<file path="config.mk">
export PLATFORM = ihp-sg13g2
export DESIGN_NAME = ps2_rx_frame
export DESIGN_NICKNAME = d
export VERILOG_FILES = /design/src/rtl/ps2_rx_frame.sv
export SDC_FILE = /design/constraint.sdc
export NUM_CORES = 1
export LEC_CHECK = 0
export ABC_AREA = 0
export BUFFER_PORTS_ARGS = -buffer_cell sg13g2_buf_1
export CELL_PAD_IN_SITES_DETAIL_PLACEMENT = 0
export CELL_PAD_IN_SITES_GLOBAL_PLACEMENT = 1
export CORE_AREA = 18 18 124 127
export DETAILED_ROUTE_END_ITERATION = 7
export DIE_AREA = 0 0 142 145
export PLACE_DENSITY = 0.7
export SYNTH_ARGS = -nofsm -noshare
export SYNTH_HDL_FRONTEND = slang
export SYNTH_SLANG_ARGS = --single-unit
</file>
<file path="constraint.sdc">
create_clock -name clk -period 3.4 [get_ports clk]
set_input_delay 0.17 -clock clk [delete_from_list [all_inputs] [get_ports clk]]
set_output_delay 0.17 -clock clk [all_outputs]
set_load 0.01 [all_outputs]
</file>
<file path="src/rtl/ps2_rx_frame.sv">
// PS/2 device-to-host frame receiver: filtered clock, start/8 data/odd parity/stop capture.
// Optional saturating error counter enabled with `define PS2_RX_ERRCNT_EN.
module ps2_rx_frame #(
    parameter int unsigned FILTER_LEN     = 8,
    parameter int unsigned TIMEOUT_CYCLES = 32000
) (
    input  logic       clk,
    input  logic       reset,
    input  logic       rx_enable,
    input  logic       ps2_clk,
    input  logic       ps2_data,
    output logic [7:0] rx_data,
    output logic       rx_valid,
    output logic       rx_err_parity,
    output logic       rx_err_frame,
    output logic       rx_err_timeout,
    output logic       busy
`ifdef PS2_RX_ERRCNT_EN
    ,
    output logic [7:0] err_count
`endif
);
    localparam int unsigned FW = $clog2(FILTER_LEN + 1);
    localparam int unsigned TW = $clog2(TIMEOUT_CYCLES + 1);

    typedef enum logic [1:0] {IDLE, DATA, PARITY, STOP} state_t;

    state_t        state;
    logic          clk_s1, clk_s2, data_s1, data_s2;
    logic          clk_f, clk_f_d, fall;
    logic [FW-1:0] flt_cnt;
    logic [TW-1:0] tmo_cnt;
    logic [2:0]    bit_cnt;
    logic [7:0]    shreg;
    logic          par;

    // Two-flop synchronizers; lines idle high
    always_ff @(posedge clk or negedge reset) begin
        if (!reset) begin
            clk_s1  <= 1'b1;
            clk_s2  <= 1'b1;
            data_s1 <= 1'b1;
            data_s2 <= 1'b1;
        end else begin
            clk_s1  <= ps2_clk;
            clk_s2  <= clk_s1;
            data_s1 <= ps2_data;
            data_s2 <= data_s1;
        end
    end

    // Glitch filter: clk_f follows only after FILTER_LEN consecutive differing samples
    always_ff @(posedge clk or negedge reset) begin
        if (!reset) begin
            clk_f   <= 1'b1;
            flt_cnt <= '0;
            clk_f_d <= 1'b1;
            fall    <= 1'b0;
        end else begin
            if (clk_s2 == clk_f) begin
                flt_cnt <= '0;
            end else if (flt_cnt == FW'(FILTER_LEN - 1)) begin
                clk_f   <= clk_s2;
                flt_cnt <= '0;
            end else begin
                flt_cnt <= flt_cnt + FW'(1);
            end
            clk_f_d <= clk_f;
            fall    <= clk_f_d & ~clk_f;
        end
    end

    // Frame FSM; priority is disable, then timeout, then sample event
    always_ff @(posedge clk or negedge reset) begin
        if (!reset) begin
            state          <= IDLE;
            bit_cnt        <= '0;
            tmo_cnt        <= '0;
            shreg          <= '0;
            par            <= 1'b0;
            rx_data        <= '0;
            rx_valid       <= 1'b0;
            rx_err_parity  <= 1'b0;
            rx_err_frame   <= 1'b0;
            rx_err_timeout <= 1'b0;
            busy           <= 1'b0;
        end else begin
            rx_valid       <= 1'b0;
            rx_err_parity  <= 1'b0;
            rx_err_frame   <= 1'b0;
            rx_err_timeout <= 1'b0;
            if (!rx_enable) begin
                state   <= IDLE;
                bit_cnt <= '0;
                tmo_cnt <= '0;
                busy    <= 1'b0;
            end else if (state != IDLE && tmo_cnt == TW'(TIMEOUT_CYCLES - 1)) begin
                state          <= IDLE;
                bit_cnt        <= '0;
                tmo_cnt        <= '0;
                busy           <= 1'b0;
                rx_err_timeout <= 1'b1;
            end else begin
                tmo_cnt <= (fall || state == IDLE) ? '0 : tmo_cnt + TW'(1);
                if (fall) begin
                    case (state)
                        IDLE: begin
                            if (!data_s2) begin
                                state   <= DATA;
                                bit_cnt <= '0;
                                busy    <= 1'b1;
                            end
                        end
                        DATA: begin
                            shreg   <= {data_s2, shreg[7:1]};
                            bit_cnt <= bit_cnt + 3'd1;
                            if (bit_cnt == 3'd7) state <= PARITY;
                        end
                        PARITY: begin
                            par   <= data_s2;
                            state <= STOP;
                        end
                        STOP: begin
                            state <= IDLE;
                            busy  <= 1'b0;
                            if (!data_s2)                 rx_err_frame  <= 1'b1;
                            else if (^{shreg, par} != 1'b1) rx_err_parity <= 1'b1;
                            else begin
                                rx_data  <= shreg;
                                rx_valid <= 1'b1;
                            end
                        end
                        default: state <= IDLE;
                    endcase
                end
            end
        end
    end

`ifdef PS2_RX_ERRCNT_EN
    // Saturating count of error pulses
    always_ff @(posedge clk or negedge reset) begin
        if (!reset) begin
            err_count <= '0;
        end else if ((rx_err_parity | rx_err_frame | rx_err_timeout) && err_count != 8'hFF) begin
            err_count <= err_count + 8'd1;
        end
    end
`endif

endmodule

</file>
<file path="ihp-sg13g2_excerpts/config.mk">
# Excerpt of ihp-sg13g2/config.mk
# The design's config.mk overrides what is set with ?=.
export DONT_USE_CELLS += \
sg13g2_lgcp_1 \
sg13g2_sighold \
sg13g2_slgcp_1 \
sg13g2_dfrbp_2
export MIN_ROUTING_LAYER    ?= Metal2
export MAX_ROUTING_LAYER    ?= Metal5
</file>
<file path="ihp-sg13g2_excerpts/tech.lef">
# Excerpt of ihp-sg13g2/lef/sg13g2_tech.lef
LAYER Metal2
  TYPE ROUTING ;
  DIRECTION VERTICAL ;
  PITCH 0.48 ;
  WIDTH 0.20 ;
END Metal2
LAYER Metal3
  TYPE ROUTING ;
  DIRECTION HORIZONTAL ;
  PITCH 0.42 ;
  WIDTH 0.20 ;
END Metal3
LAYER Metal4
  TYPE ROUTING ;
  DIRECTION VERTICAL ;
  PITCH 0.48 ;
  WIDTH 0.20 ;
END Metal4
LAYER Metal5
  TYPE ROUTING ;
  DIRECTION HORIZONTAL ;
  PITCH 0.42 ;
  WIDTH 0.20 ;
END Metal5
# Excerpt of ihp-sg13g2/lef/sg13g2_stdcell.lef
SITE CoreSite
  CLASS CORE ;
  SIZE 0.48 BY 3.78 ;
END CoreSite
</file>
<file path="ihp-sg13g2_excerpts/setRC.tcl">
# Excerpt of ihp-sg13g2/setRC.tcl
# kohm/um and pF/um, for estimates until the routed wires are extracted.
set_layer_rc -layer Metal2 -resistance 2.53519E-03 -capacitance 1.69121E-04
set_layer_rc -layer Metal3 -resistance 1.54329E-03 -capacitance 1.82832E-04
set_layer_rc -layer Metal4 -resistance 6.31424E-04 -capacitance 1.66454E-04
set_layer_rc -layer Metal5 -resistance 6.84051E-04 -capacitance 8.57431E-05
set_wire_rc -signal -resistance 2.07259E-03 -capacitance 1.73072E-04
set_wire_rc -clock -resistance 2.48603E-03 -capacitance 1.44812E-04
</file>
<file path="ihp-sg13g2_excerpts/cells.lib">
/* Parts of the Liberty data used for synthesis and timing (excerpt, values as in the source). It
   holds, for a selection of cell families, the type with the most instances after synthesis (run
   1). It also covers part of the worst setup path after layout (run 1). Delay tables are given for
   some arcs of that path. Where several tables fit an arc's edges, the slowest sets its delay;
   tables that set no delay on this path are left out. Everything else is left out. */
/* ihp-sg13g2/lib/sg13g2_stdcell_typ_1p20V_25C.lib */
library (sg13g2_stdcell_typ_1p20V_25C) {
  delay_model : table_lookup;
  capacitive_load_unit (1,pf);
  leakage_power_unit : "1pW";
  time_unit : "1ns";
  voltage_unit : "1V";
  nom_temperature : 25;
  nom_voltage : 1.2;
  operating_conditions (sg13g2_stdcell_typ_1p20V_25C) {
    process : 1;
    temperature : 25;
    voltage : 1.2;
  }
  lu_table_template (TIMING_DELAY_7x7ds1) {
    variable_1 : input_net_transition;
    variable_2 : total_output_net_capacitance;
  }
  cell (sg13g2_buf_1) {
    area : 7.2576;
    pin (X) {
      direction : "output";
      function : "A";
      max_capacitance : 0.3;
      timing () {
        related_pin : "A";
        timing_sense : positive_unate;
        timing_type : combinational;
        cell_fall (TIMING_DELAY_7x7ds1) {
          index_1 ("0.0186, 0.0966, 0.174, 0.3294, 0.6408, 1.263, 2.5074");
          index_2 ("0.001, 0.0234, 0.039, 0.0648, 0.108, 0.18, 0.3");
          values ( \
            "0.0526983, 0.107891, 0.142774, 0.200168, 0.296146, 0.455843, 0.722237", \
            "0.0854813, 0.142136, 0.177085, 0.234525, 0.330515, 0.491617, 0.756459", \
            "0.105421, 0.163464, 0.198522, 0.256115, 0.352066, 0.511884, 0.778005", \
            "0.132725, 0.194589, 0.229552, 0.287209, 0.383192, 0.54323, 0.809102", \
            "0.16867, 0.237272, 0.27227, 0.32979, 0.425438, 0.585066, 0.851331", \
            "0.212305, 0.292907, 0.329177, 0.387075, 0.482603, 0.641712, 0.908017", \
            "0.262584, 0.362418, 0.402889, 0.463657, 0.559591, 0.719389, 0.985341" \
          );
        }
      }
    }
    pin (A) {
      direction : "input";
      capacitance : 0.00226339;
    }
  }
  cell (sg13g2_dfrbpq_1) {
    area : 48.9888;
    cell_leakage_power : 510.516;
    pin (Q) {
      direction : "output";
      function : "IQ";
      max_capacitance : 0.3;
    }
    pin (CLK) {
      direction : "input";
      capacitance : 0.00276968;
    }
    pin (D) {
      direction : "input";
      capacitance : 0.00141962;
    }
    pin (RESET_B) {
      direction : "input";
      capacitance : 0.00508666;
    }
    ff (IQ,IQN) {
      clear : "RESET_B'";
      clocked_on : "CLK";
      next_state : "D";
    }
  }
  cell (sg13g2_mux2_1) {
    area : 18.144;
    pin (X) {
      direction : "output";
      function : "(!S*A0)+(S*A1)";
      max_capacitance : 0.3;
      timing () {
        related_pin : "S";
        timing_sense : negative_unate;
        timing_type : combinational;
        when : "(A0 * !A1)";
        cell_rise (TIMING_DELAY_7x7ds1) {
          index_1 ("0.0186, 0.0966, 0.174, 0.3294, 0.6408, 1.263, 2.5074");
          index_2 ("0.001, 0.0234, 0.039, 0.0648, 0.108, 0.18, 0.3");
          values ( \
            "0.115562, 0.184804, 0.228487, 0.300162, 0.420002, 0.619189, 0.950864", \
            "0.148863, 0.218209, 0.261906, 0.333675, 0.453421, 0.652689, 0.984593", \
            "0.169573, 0.238893, 0.282511, 0.354227, 0.473924, 0.673092, 1.00505", \
            "0.198968, 0.268352, 0.312032, 0.383808, 0.503451, 0.702602, 1.03451", \
            "0.239616, 0.309238, 0.352924, 0.424786, 0.544443, 0.743686, 1.07545", \
            "0.291374, 0.361519, 0.405289, 0.477068, 0.596893, 0.796155, 1.12786", \
            "0.354329, 0.426147, 0.46997, 0.541779, 0.661602, 0.861093, 1.19323" \
          );
        }
      }
    }
    pin (A0) {
      direction : "input";
      capacitance : 0.00278055;
    }
    pin (A1) {
      direction : "input";
      capacitance : 0.00288461;
    }
    pin (S) {
      direction : "input";
      capacitance : 0.00505031;
    }
  }
  cell (sg13g2_nand2_1) {
    area : 7.2576;
    cell_leakage_power : 81.2456;
    pin (Y) {
      direction : "output";
      function : "!(A*B)";
      max_capacitance : 0.3;
    }
    pin (A) {
      direction : "input";
      capacitance : 0.00288593;
    }
    pin (B) {
      direction : "input";
      capacitance : 0.00297812;
    }
  }
  cell (sg13g2_nor2_1) {
    area : 7.2576;
    cell_leakage_power : 82.9235;
    pin (Y) {
      direction : "output";
      function : "!(A+B)";
      max_capacitance : 0.3;
    }
    pin (A) {
      direction : "input";
      capacitance : 0.00304068;
    }
    pin (B) {
      direction : "input";
      capacitance : 0.00291906;
    }
  }
}
</file>
## Cells and area after synthesis (run 1), for the excerpt's cell types

Cells by type:

| library cell | number | total area (um^2) |
|---|---|---|
| dfrbpq_1 | 53 | 2596.4 |
| nor2_1 | 27 | 196.0 |
| nand2_1 | 25 | 181.4 |
| mux2_1 | 18 | 326.6 |
| buf_1 | 4 | 29.0 |
| other types (22) | 91 | 1005.1 |
| total | 218 | 4334.5 |

## Cell delays on the worst setup path of the routed design (run 1)

Loads are pin plus wire capacitance. Wire resistance can move a delay away from a plain table lookup.

- Path kind: register to register
- Launch clock arrival: 0.2346 ns

Arc by arc:

| library cell | arc | transitions | wire delay to the input (ns) | input slew (ns) | fanout | load capacitance (pF) | cell delay (ns) | output arrival (ns) |
|---|---|---|---|---|---|---|---|---|
| dfrbpq_1 | CLK->Q | rise->rise | 0.0000 | 0.0458 | 3 | 0.0153 | 0.2111 | 0.4457 |
| nand4_1 | D->Y | rise->fall | 0.0000 | 0.0702 | 3 | 0.0131 | 0.1975 | 0.6433 |
| nor4_2 | D->Y | fall->rise | 0.0001 | 0.1756 | 8 | 0.0390 | 0.3441 | 0.9875 |
| a221oi_1 | A2->Y | rise->fall | 0.0003 | 0.3779 | 1 | 0.0040 | 0.1743 | 1.1621 |
| mux2_1 | A1->X | fall->fall | 0.0000 | 0.1171 | 2 | 0.0086 | 0.1608 | 1.3229 |
| buf_1 | A->X | fall->fall | 0.0001 | 0.0513 | 8 | 0.0489 | 0.1783 | 1.5012 |
| mux2_1 | S->X | fall->rise | 0.0008 | 0.1559 | 1 | 0.0017 | 0.1668 | 1.6689 |

- Arrival time: 1.6689 ns
- Required time: 3.5213 ns
- Setup slack: 1.8524 ns

==> impl_results.md, run 1 <==
* Worst-case headroom to the max-slew limit at 84.9%
* Synthesized area divided by synthesized cell count at 19.9 µm²
* Metal2 wire length at 3.05 mm
* Number of inserted diodes at 0
* TritonCTS Buffers at 9
* Die area at 20600 µm²
* Max-cap check violation count at 0
* Post_cts resized at 0
* Net count after synthesis at 223
* Count of inserted tapcells at 0
* Initial antenna violation count at 0
* Number of buffers between clock root and the deepest sink at 2
* Vias in the first global route at 1708
* Number of unique standard cell types used by synthesis at 27
* Net count, final at 260
* Routed via count divided by cell count at 6.07
* Power density cells at 262 nW/µm²
* Number of buffers added to fix hold violations after cts at 0
* Height of the chip at 145 µm
* Worst-path clk slew at 50 ps
* Global-route wire length before repair at 10.1 mm
* Most frequently used cell type in the post-synthesis netlist: sg13g2_dfrbpq_1
* Placeable core region at 11200 µm²
* # Post-CTS Setup Buffers at 0
* Total of endpoints with negative setup slack in the final report at 0
* Number of detailed-routing iterations run before antenna repair at 4
* Highest achievable clock rate at 646 MHz
* Routed via count at 1554
* Share of the core filled with cells in the final layout at 41.7%
* CP endpoint kind: flip-flop
* Remaining DRCs at 0
* Pin slew with the least headroom to its limit at 378 ps
* Post-Syn Instances at 218
* Predominant post-synthesis flop cell: sg13g2_dfrbpq_1
* Warnings, synthesis at 1
* Class of the most critical hold timing path: input port to flip-flop
* Root Driver: sg13g2_buf_4
* Port bufs at 17
* Final clock period utilization by the worst path at 45.5%
* Peak supply drop at 2.02 mV
* Worst path arrival time at 1670 ps
* Fraction of final layout cells sized beyond drive strength 1 at 4.30%
* Sequential cell area fraction in the yosys report at 59.9%
* Final worst setup slack at 1850 ps
* Leading area contributor after synthesis: sg13g2_dfrbpq_1
* TritonCTS clock tree: built
* Width of the die at 142 µm
* Routability congestion estimate at 0.457
* Critical path start-end classification: flip-flop to flip-flop
* Required time at the worst-slack endpoint at 3520 ps
* Routed wire per std cell at 22.8 µm
* Num rows at 28
* Metal3 routed WL at 2.70 mm
* Final number of max-transition violations at 0
* Layout overhead on the synthesized area at 7.58%
* Final Critical Period at 1550 ps
* Half-perimeter wire length of the detailed placement result at 4.33 mm
* Number of nets still failing antenna checks after routing at 0
* Commonest cells in the synthesized netlist: 53 x sg13g2_dfrbpq_1, 27 x sg13g2_nor2_1, 25 x sg13g2_nand2_1, 18 x sg13g2_mux2_1, 14 x sg13g2_xnor2_1
* H-tree level count at 3
* Clk Latency, worst-skew pair at 240 ps
* Final wirelength at 5.84 mm
* Worst Hold Margin at 34.0 ps
* Iteration-0 DRC Markers at 63
* Top post-synthesis cells by area: sg13g2_dfrbpq_1 60%, sg13g2_mux2_1 7.5%, sg13g2_xnor2_1 4.7%
* Sinks on the clock net at 53
* Maximum number of pins on one net before global-route repair at 9
* Crit start category: flip-flop
* Total Metal4 wirelength after detailed routing at 89 µm
* Number of max-fanout violations in the final report at 0
* Leakage power at 424 nW
* Congestion Overflow GR at 0
* Count of endpoints failing hold in the final timing report at 0
* Post-route setup TNS at 0 ps
* Worst-case setup slack after placement at 1850 ps
* RSZ-0062 raised after global routing: false
* Starting utilization of the core area at 38.8%
* Post-synthesis register bit count at 53
* Setup Skew at 7.94 ps
* Number of placed I/O pins at 18
* Synth Cell Area at 4330 µm²
* Critical Path Fanout Max at 8
* Share of the synthesized area in the top cell type at 59.9%
* Total chip power at 1.22 mW
* Overall Global Routing Usage at 4.40%
* Result of the run: completed
layer usage:
layer / global-route usage (%) / share of wire (%) / vias to the layer above
Metal5: 0 / 0 / -
Metal2: 11.0 / 52 / 682
Metal3: 6.99 / 46 / 14
Metal4: 0 / 1.5 / 0
Metal1: - / - / 858
worst max-delay path, stage by stage (launching register included):
cell and delay (ps):
sg13g2_dfrbpq_1 210, sg13g2_nand4_1 200, sg13g2_nor4_2 340, sg13g2_a221oi_1 170
sg13g2_mux2_1 160, sg13g2_buf_1 180, sg13g2_mux2_1 170
cell usage in the layout, fill, tap and decap left out:
| cell | Yosys | layout |
|---|---|---|
| sg13g2_nor4_2 | 1 | 1 |
| sg13g2_and3_1 | 3 | 3 |
| sg13g2_or3_1 | 1 | 1 |
| sg13g2_a221oi_1 | 5 | 5 |
| sg13g2_xor2_1 | 9 | 9 |
| sg13g2_and4_1 | 2 | 2 |
| sg13g2_nand2b_1 | 6 | 6 |
| sg13g2_nand2_1 | 25 | 25 |
| sg13g2_nor2b_1 | 1 | 1 |
| sg13g2_a21o_1 | 1 | 1 |
| sg13g2_nand3b_1 | 1 | 1 |
| sg13g2_buf_4 | 1 | 9 |
| sg13g2_nor2_1 | 27 | 27 |
| sg13g2_nand3_1 | 7 | 7 |
| sg13g2_inv_1 | 10 | 13 |
| sg13g2_buf_1 | 4 | 31 |
| sg13g2_dfrbpq_1 | 53 | 53 |
| sg13g2_nand4_1 | 4 | 4 |
| sg13g2_mux2_1 | 18 | 18 |
| sg13g2_o21ai_1 | 11 | 11 |
| sg13g2_or2_1 | 1 | 1 |
| sg13g2_xnor2_1 | 14 | 14 |
| sg13g2_a21oi_1 | 6 | 6 |
| sg13g2_nand2_2 | 1 | 1 |
| sg13g2_nor3_1 | 2 | 2 |
| sg13g2_a22oi_1 | 2 | 2 |
| sg13g2_and2_1 | 2 | 2 |
cell type report:
type                    instances  area (µm²)
clock buffers                   9         131
clock inverters                 3        16.3
fillers                       679        6510
inverters                      10        54.4
multi-input cells             150        1640
flip-flops and latches         53        2600
repair buffers                 31         225
metrics by stage:
stage	cells	instance area (µm²)
final	256	4660
after global routing	256	4660
after CTS	256	4660
after detailed placement	244	4520
after global placement	244	4520
after floorplan	218	4330
state kept, by name (all words and copies together) (netlist names), 2 cells and up:
| register | cells |
|---|---|
| rx_data | 8 |
| flt_cnt | 4 |
| state | 2 |
| shreg | 8 |
| bit_cnt | 3 |
| tmo_cnt | 15 |
final timing paths:
path / start / to / slack (ps) / cells past startpoint
worst max-delay path: tmo_cnt[12] / rx_data[0] / 1850 / 6
min in group asynchronous: reset / tmo_cnt[13] / 230 / 1
worst max register to register: tmo_cnt[12] / rx_data[0] / 1850 / 6
worst min-delay path: ps2_data / data_s1 / 30 / 2
worst min register to register: data_s1 / data_s2 / 200 / 0
max in group asynchronous: reset / shreg[7] / 2460 / 4
cells by family after synthesis:
logic type | share of synthesized area (%)
AND/OR/NAND/NOR | 16.6
AO/OA/AOI/OAI | 6.03
XOR/XNOR | 7.70
buffers and inverters | 2.26
multiplexers | 7.53
flip-flops | 59.9
report_power, final:
part | internal, mW | switching, mW
Sequential | 0.891 | 0.0232
Combinational | 0.0342 | 0.0421
Clock | 0.100 | 0.129
Total | 1.03 | 0.194
(Power assumes the default switching activity.)
==> inputs of run 2 (changes only) <==
==> constraint.sdc (replaced) <==
create_clock -name clk -period 1.6 [get_ports clk]
set_input_delay 0.08 -clock clk [delete_from_list [all_inputs] [get_ports clk]]
set_output_delay 0.08 -clock clk [all_outputs]
set_load 0.01 [all_outputs]
==> impl_results.md, run 2 (synthesis results as in run 1) <==
* Result of the run: completed
* Reg2Reg Launch Point: tmo_cnt[12]
* Total of endpoints with negative setup slack in the final report at 0 (unchanged)
* Hold path startpoint: rx_enable
* Most common cell after layout, fill and taps aside: sg13g2_dfrbpq_1
* TritonCTS clock tree: built
* Max reg flops at 15 (unchanged)
* Global-route wire length before repair at 10.5 mm (+3.3%)
* TritonCTS Buffers at 9 (unchanged)
* Critical-path cell with the highest stage delay: sg13g2_nand4_1
* Net count, final at 265 (+1.9%)
* RSZ-0062 raised after global routing: false
* Largest stage delay on the critical path at 220 ps (-120 ps)
* Worst Hold Margin at 130 ps (+96.5 ps)
* Power density cells at 550 nW/µm² (+110%)
* CP dominant cell by count: sg13g2_buf_1
* Critical path start-end classification: flip-flop to flip-flop
* Total chip power at 2.61 mW (+110%)
* Port bufs at 17 (unchanged)
* Overall Global Routing Usage at 4.50% (+0.10 points)
* Fraction of final layout cells sized beyond drive strength 1 at 4.98% (+0.68 points)
* Congestion Overflow GR at 0 (unchanged)
* Highest achievable clock rate at 705 MHz (+9.1%)
* Number of detailed-routing iterations run before antenna repair at 4 (unchanged)
* Width of the die at 142 µm (unchanged)
* Largest registers: tmo_cnt: 15 flops, rx_data: 8 flops, shreg: 8 flops
* Worst-case headroom to the max-slew limit at 86.1% (+1.2 points)
* Critical Path Fanout Max at 5 (-3)
* Number of nets still failing antenna checks after routing at 0 (unchanged)
* Final wirelength at 6.06 mm (+3.8%)
* Number of inserted diodes at 0 (unchanged)
* Die area at 20600 µm² (unchanged)
* Number of buffers between clock root and the deepest sink at 2 (unchanged)
* Height of the chip at 145 µm (unchanged)
* Commonest cells after routing, fill and taps aside: 53 x sg13g2_dfrbpq_1, 32 x sg13g2_buf_1, 27 x sg13g2_nor2_1
* CP endpoint kind: flip-flop
* Iteration-0 DRC Markers at 65 (+3.2%)
* Remaining DRCs at 0 (unchanged)
* Count of endpoints failing hold in the final timing report at 0 (unchanged)
* Clk Latency, worst-skew pair at 230 ps (about the same)
* Worst-case setup slack after placement at 153 ps (-1700 ps)
* Routed via count divided by cell count at 6.14 (+1.1%)
* Worst R2R End: shreg[0]
* Leakage power at 418 nW (-1.4%)
* Root Driver: sg13g2_buf_4
* Count of inserted tapcells at 0 (unchanged)
* WHS Endpoint: state[0]
* Final Critical Period at 1420 ps (-130 ps)
* Pin slew with the least headroom to its limit at 348 ps (-29.7 ps)
* Sinks on the clock net at 53 (unchanged)
* Reg2Reg Setup Slack at 180 ps (-1670 ps)
* Starting utilization of the core area at 38.8% (unchanged)
* Crit start category: flip-flop
* H-tree level count at 3 (unchanged)
* Setup Skew at 5.79 ps (-2.15 ps)
* Routed via count at 1602 (+3.1%)
* Num rows at 28 (unchanged)
* Worst path arrival time at 1540 ps (-130 ps)
* Hold path depth at 4 (+2)
* Post-route setup TNS at 0 ps (unchanged)
* Number of placed I/O pins at 18 (unchanged)
* Class of the most critical hold timing path: input port to flip-flop
* Max-cap check violation count at 0 (unchanged)
* Fill cells at 694 (+2.2%)
* Layout overhead on the synthesized area at 9.25%
* Initial antenna violation count at 0 (unchanged)
* Number of cells on the worst reg-to-reg path at 6 (unchanged)
* Peak supply drop at 3.20 mV (+59%)
* Maximum number of pins on one net before global-route repair at 9 (unchanged)
* Routability congestion estimate at 0.462 (+0.96%)
* Vias in the first global route at 1692 (-0.94%)
* Routed wire per std cell at 23.2 µm (+1.8%)
* Share of the core filled with cells in the final layout at 42.4% (+0.65 points)
* Required time at the worst-slack endpoint at 1720 ps (-1800 ps)
* Final clock period utilization by the worst path at 88.6% (+43 points)
* Final worst setup slack at 182 ps (-1670 ps)
* Worst-path clk slew at 50 ps (about the same)
* Biggest register: tmo_cnt
* Placeable core region at 11200 µm² (unchanged)
* Half-perimeter wire length of the detailed placement result at 4.56 mm (+5.2%)
* Final number of max-transition violations at 0 (unchanged)
* CP cell instances: nand4_1 > nor4_2 > buf_1 > buf_1 > a21o_1 > mux2_1
* Number of max-fanout violations in the final report at 0 (unchanged)
==> run 2: cell types whose count changed in the layout (fill, tap and decap cells not counted) <==
cell,previous run,this run
sg13g2_buf_8,0,1
sg13g2_dlygate4sd3_1,0,2
sg13g2_buf_1,31,32
sg13g2_buf_2,0,1
==> run 2: worst max-delay path by stage <==
| stage | startpoint | to | slack, ps | depth (start not counted) |
|---|---|---|---|---|
| floorplan | tmo_cnt[10] | rx_data[1] | 340 | 6 |
| global placement | tmo_cnt[10] | rx_data[5] | 200 | 6 |
| detailed placement | tmo_cnt[12] | rx_data[4] | 150 | 6 |
| CTS | tmo_cnt[12] | rx_data[4] | 140 | 6 |
| global route | tmo_cnt[10] | rx_data[4] | 40 | 6 |
| finish | tmo_cnt[12] | shreg[0] | 180 | 6 |
==> run 2: what timing repair did <==
action,in CTS,in global routing
endpoints found under the hold margin,2,0
setup buffers,0,2
setup endpoints to repair,0,13
resized for setup,0,0
hold buffers,2,0
==> run 2: final cells by class <==
| type | count | area, µm² | share of cell area (%) |
|---|---|---|---|
| sequential | 53 | 2600 | 54.8 |
| multi-input combinational | 150 | 1640 | 34.6 |
| timing repair buffer | 36 | 298 | 6.28 |
| clock buffer | 9 | 131 | 2.76 |
| inverter | 10 | 54.4 | 1.15 |
| clock inverter | 3 | 16.3 | 0.345 |
==> run 2: metal layers <==
metal / wire (µm) / track usage, %
Metal5: 0 / 0
Metal4: 33 / 0
Metal3: 2770 / 7.06
Metal2: 3250 / 11.4
==> run 2: worst max-delay path, delay by kind of cell, from the launching register on <==
kind | cells | cell delay [ps]
and+or+nand+nor | 2 | 440
AOI/OAI and AO/OA | 1 | 210
DFF | 1 | 210
buffers and inverters | 2 | 260
muxes | 1 | 190
==> run 2: per-stage QoR <==
stage / instance area [µm²] / instances
final: 4740 / 261
after global routing: 4740 / 261
after CTS: 4720 / 259
after detailed placement: 4540 / 245
after global placement: 4540 / 245
after floorplan: 4330 / 218
==> run 2: report_power, final <==
part           switching (mW)  internal, mW  total, mW
clock network           0.275         0.213      0.488
registers              0.0513          1.89       1.94
logic                  0.0948        0.0780      0.173
total                   0.421          2.18       2.61
==> inputs of run 3 (changes only) <==
--- a/config.mk
+++ b/config.mk
@@ -7,12 +7,13 @@
 export LEC_CHECK = 0
 export ABC_AREA = 0
 export BUFFER_PORTS_ARGS = -buffer_cell sg13g2_buf_1
+export CAP_MARGIN = 20
 export CELL_PAD_IN_SITES_DETAIL_PLACEMENT = 0
 export CELL_PAD_IN_SITES_GLOBAL_PLACEMENT = 1
-export CORE_AREA = 18 18 124 127
+export CORE_AREA = 20 20 126 129
 export DETAILED_ROUTE_END_ITERATION = 7
-export DIE_AREA = 0 0 142 145
-export PLACE_DENSITY = 0.7
+export DIE_AREA = 0 0 146 149
+export PLACE_DENSITY_LB_ADDON = 0.05
 export SYNTH_ARGS = -nofsm -noshare
 export SYNTH_HDL_FRONTEND = slang
 export SYNTH_SLANG_ARGS = --single-unit
==> impl_results.md, run 3 (synthesis results as in run 1) <==
* Congestion Overflow GR at 0 (unchanged)
* Die area at 21800 µm² (+5.7%)
* Number of detailed-routing iterations run before antenna repair at 4 (unchanged)
* Highest achievable clock rate at 682 MHz (-3.3%)
* Required time at the worst-slack endpoint at 1710 ps (about the same)
* Sinks on the clock net at 53 (unchanged)
* Vias in the first global route at 1770 (+4.6%)
* Final clock period utilization by the worst path at 91.6% (+3.0 points)
* Routed via count at 1587 (-0.94%)
* Critical Path Fanout Max at 7 (+2)
* Initial antenna violation count at 0 (unchanged)
* Number of non-filler instances in the completed layout at 263 (+0.77%)
* Max reg flops at 15 (unchanged)
* Final Critical Period at 1470 ps (+47.8 ps)
* Post-route setup TNS at 0 ps (unchanged)
* Routed via count divided by cell count at 6.03 (-1.7%)
* Power density cells at 549 nW/µm² (-0.18%)
* Layout overhead on the synthesized area at 9.50%
* TritonCTS Buffers at 9 (unchanged)
* Iteration-0 DRC Markers at 69 (+6.2%)
* Fraction of final layout cells sized beyond drive strength 1 at 5.70% (+0.72 points)
* Number of max-fanout violations in the final report at 0 (unchanged)
* Width of the die at 146 µm (+2.8%)
* Number of nets still failing antenna checks after routing at 0 (unchanged)
* Result of the run: completed
* Net count, final at 267 (+0.75%)
* Number of placed I/O pins at 18 (unchanged)
* RSZ-0062 raised after global routing: false
* Cell area after placement at 4550 µm² (+0.32%)
* CP cell instances: nand4_1 > nor4_2 > buf_1 > nand2_2 > buf_1 > a22oi_1 > o21ai_1
* Largest registers: tmo_cnt: 15 flops, rx_data: 8 flops, shreg: 8 flops
* TritonCTS clock tree: built
* DP Cell Count at 248 (+1.2%)
* Fill cells at 674 (-2.9%)
* Count of inserted tapcells at 0 (unchanged)
* Worst-case setup slack after placement at 132 ps (-20.9 ps)
* Count of endpoints failing hold in the final timing report at 0 (unchanged)
* Worst-path clk slew at 50 ps (about the same)
* Remaining DRCs at 0 (unchanged)
* Placeable core region at 11200 µm² (unchanged)
* Number of buffers between clock root and the deepest sink at 2 (unchanged)
* Worst Hold Margin at 127 ps (-3.90 ps)
* Setup Skew at 4.40 ps (-1.39 ps)
* Total of endpoints with negative setup slack in the final report at 0 (unchanged)
* Routed wire per std cell at 24.4 µm (+5.1%)
* Fin area at 4750 µm² (+0.23%)
* Num rows at 28 (unchanged)
* H-tree level count at 3 (unchanged)
* Final worst setup slack at 134 ps (-47.8 ps)
* Class of the most critical hold timing path: input port to flip-flop
* CP dominant cell by count: sg13g2_buf_1
* Starting utilization of the core area at 38.8% (unchanged)
* Worst path arrival time at 1580 ps (+40 ps)
* Leakage power at 421 nW (+0.86%)
* Height of the chip at 149 µm (+2.8%)
* Number of inserted diodes at 0 (unchanged)
* Port bufs at 17 (unchanged)
* Biggest register: tmo_cnt
* Overall Global Routing Usage at 4.39% (-0.11 points)
* Worst-case headroom to the max-slew limit at 85.2% (-0.87 points)
* Final number of max-transition violations at 0 (unchanged)
* Global-route wire length before repair at 10.6 mm (+1.7%)
* Commonest cells after routing, fill and taps aside: 53 x sg13g2_dfrbpq_1, 33 x sg13g2_buf_1, 26 x sg13g2_nor2_1
* Routability congestion estimate at 0.493 (+6.7%)
* Root Driver: sg13g2_buf_4
* Max-cap check violation count at 0 (unchanged)
* CP endpoint kind: flip-flop
* Critical-path cell with the highest stage delay: sg13g2_dfrbpq_1
* Crit start category: flip-flop
* Critical path start-end classification: flip-flop to flip-flop
* Pin slew with the least headroom to its limit at 370 ps (+21.7 ps)
* Clk Latency, worst-skew pair at 230 ps (about the same)
* Final wirelength at 6.42 mm (+5.9%)
* Maximum number of pins on one net before global-route repair at 9 (unchanged)
* Half-perimeter wire length of the detailed placement result at 4.95 mm (+8.7%)
* Most common cell after layout, fill and taps aside: sg13g2_dfrbpq_1
* Peak supply drop at 3.79 mV (+18%)
* Largest stage delay on the critical path at 220 ps (about the same)
run 3: cell types whose count changed in the layout (fill, tap and decap cells not counted), sizes merged:
cell  delta
buf      +2
run 3: timing repair:
item	CTS	global route
gates resized for setup	0	1
endpoints found under the hold margin	2	0
setup buffers	0	1
endpoints found under the setup margin	0	9
hold buffers	2	0
run 3: worst max-delay path, delay by kind of cell, from the launching register on:
kind,cells,cell delay (ps)
AOI/OAI and AO/OA,2,260
buffers and inverters,2,310
and+or+nand+nor,3,560
DFF,1,220
run 3: per-stage QoR:
stage          power, mW  util (%)
2_1_floorplan       2.07         -
3_3_place_gp        2.14      40.7
3_5_place_dp        2.14      40.7
4_1_cts             2.63      42.4
5_1_grt             2.71      42.5
6_report            2.61      42.5
run 3: where the power goes:
group          total, mW  switching, mW  internal (mW)
registers           1.93         0.0410           1.89
clock network      0.484          0.271          0.213
logic              0.188          0.107         0.0809
total               2.61          0.419           2.19
run 3: final cells by class:
| type | instances | area [µm²] | share of cell area, % |
|---|---|---|---|
| clock buffer | 9 | 131 | 2.75 |
| clock inverter | 3 | 16.3 | 0.344 |
| inverter | 10 | 54.4 | 1.15 |
| multi-input combinational | 150 | 1640 | 34.6 |
| sequential | 53 | 2600 | 54.7 |
| timing repair buffer | 38 | 305 | 6.42 |
run 3: worst paths after layout:
| check | from | to | slack [ps] | cells after the start |
|---|---|---|---|---|
| hold reg to reg | data_s1 | data_s2 | 200 | 0 |
| max in group asynchronous | reset | tmo_cnt[9] | 950 | 3 |
| hold / removal | rx_enable | state[0] | 130 | 4 |
| min in group asynchronous | reset | bit_cnt[2] | 160 | 1 |
| setup / recovery | tmo_cnt[10] | bit_cnt[2] | 130 | 7 |
| setup reg to reg | tmo_cnt[10] | bit_cnt[2] | 130 | 7 |
run 3: layer usage:
metal	wire length (µm)	up-vias	GRT usage (%)
Metal4	54	0	0
Metal5	0	-	0
Metal1	-	875	-
Metal2	3490	696	11.0
Metal3	2870	16	7.12
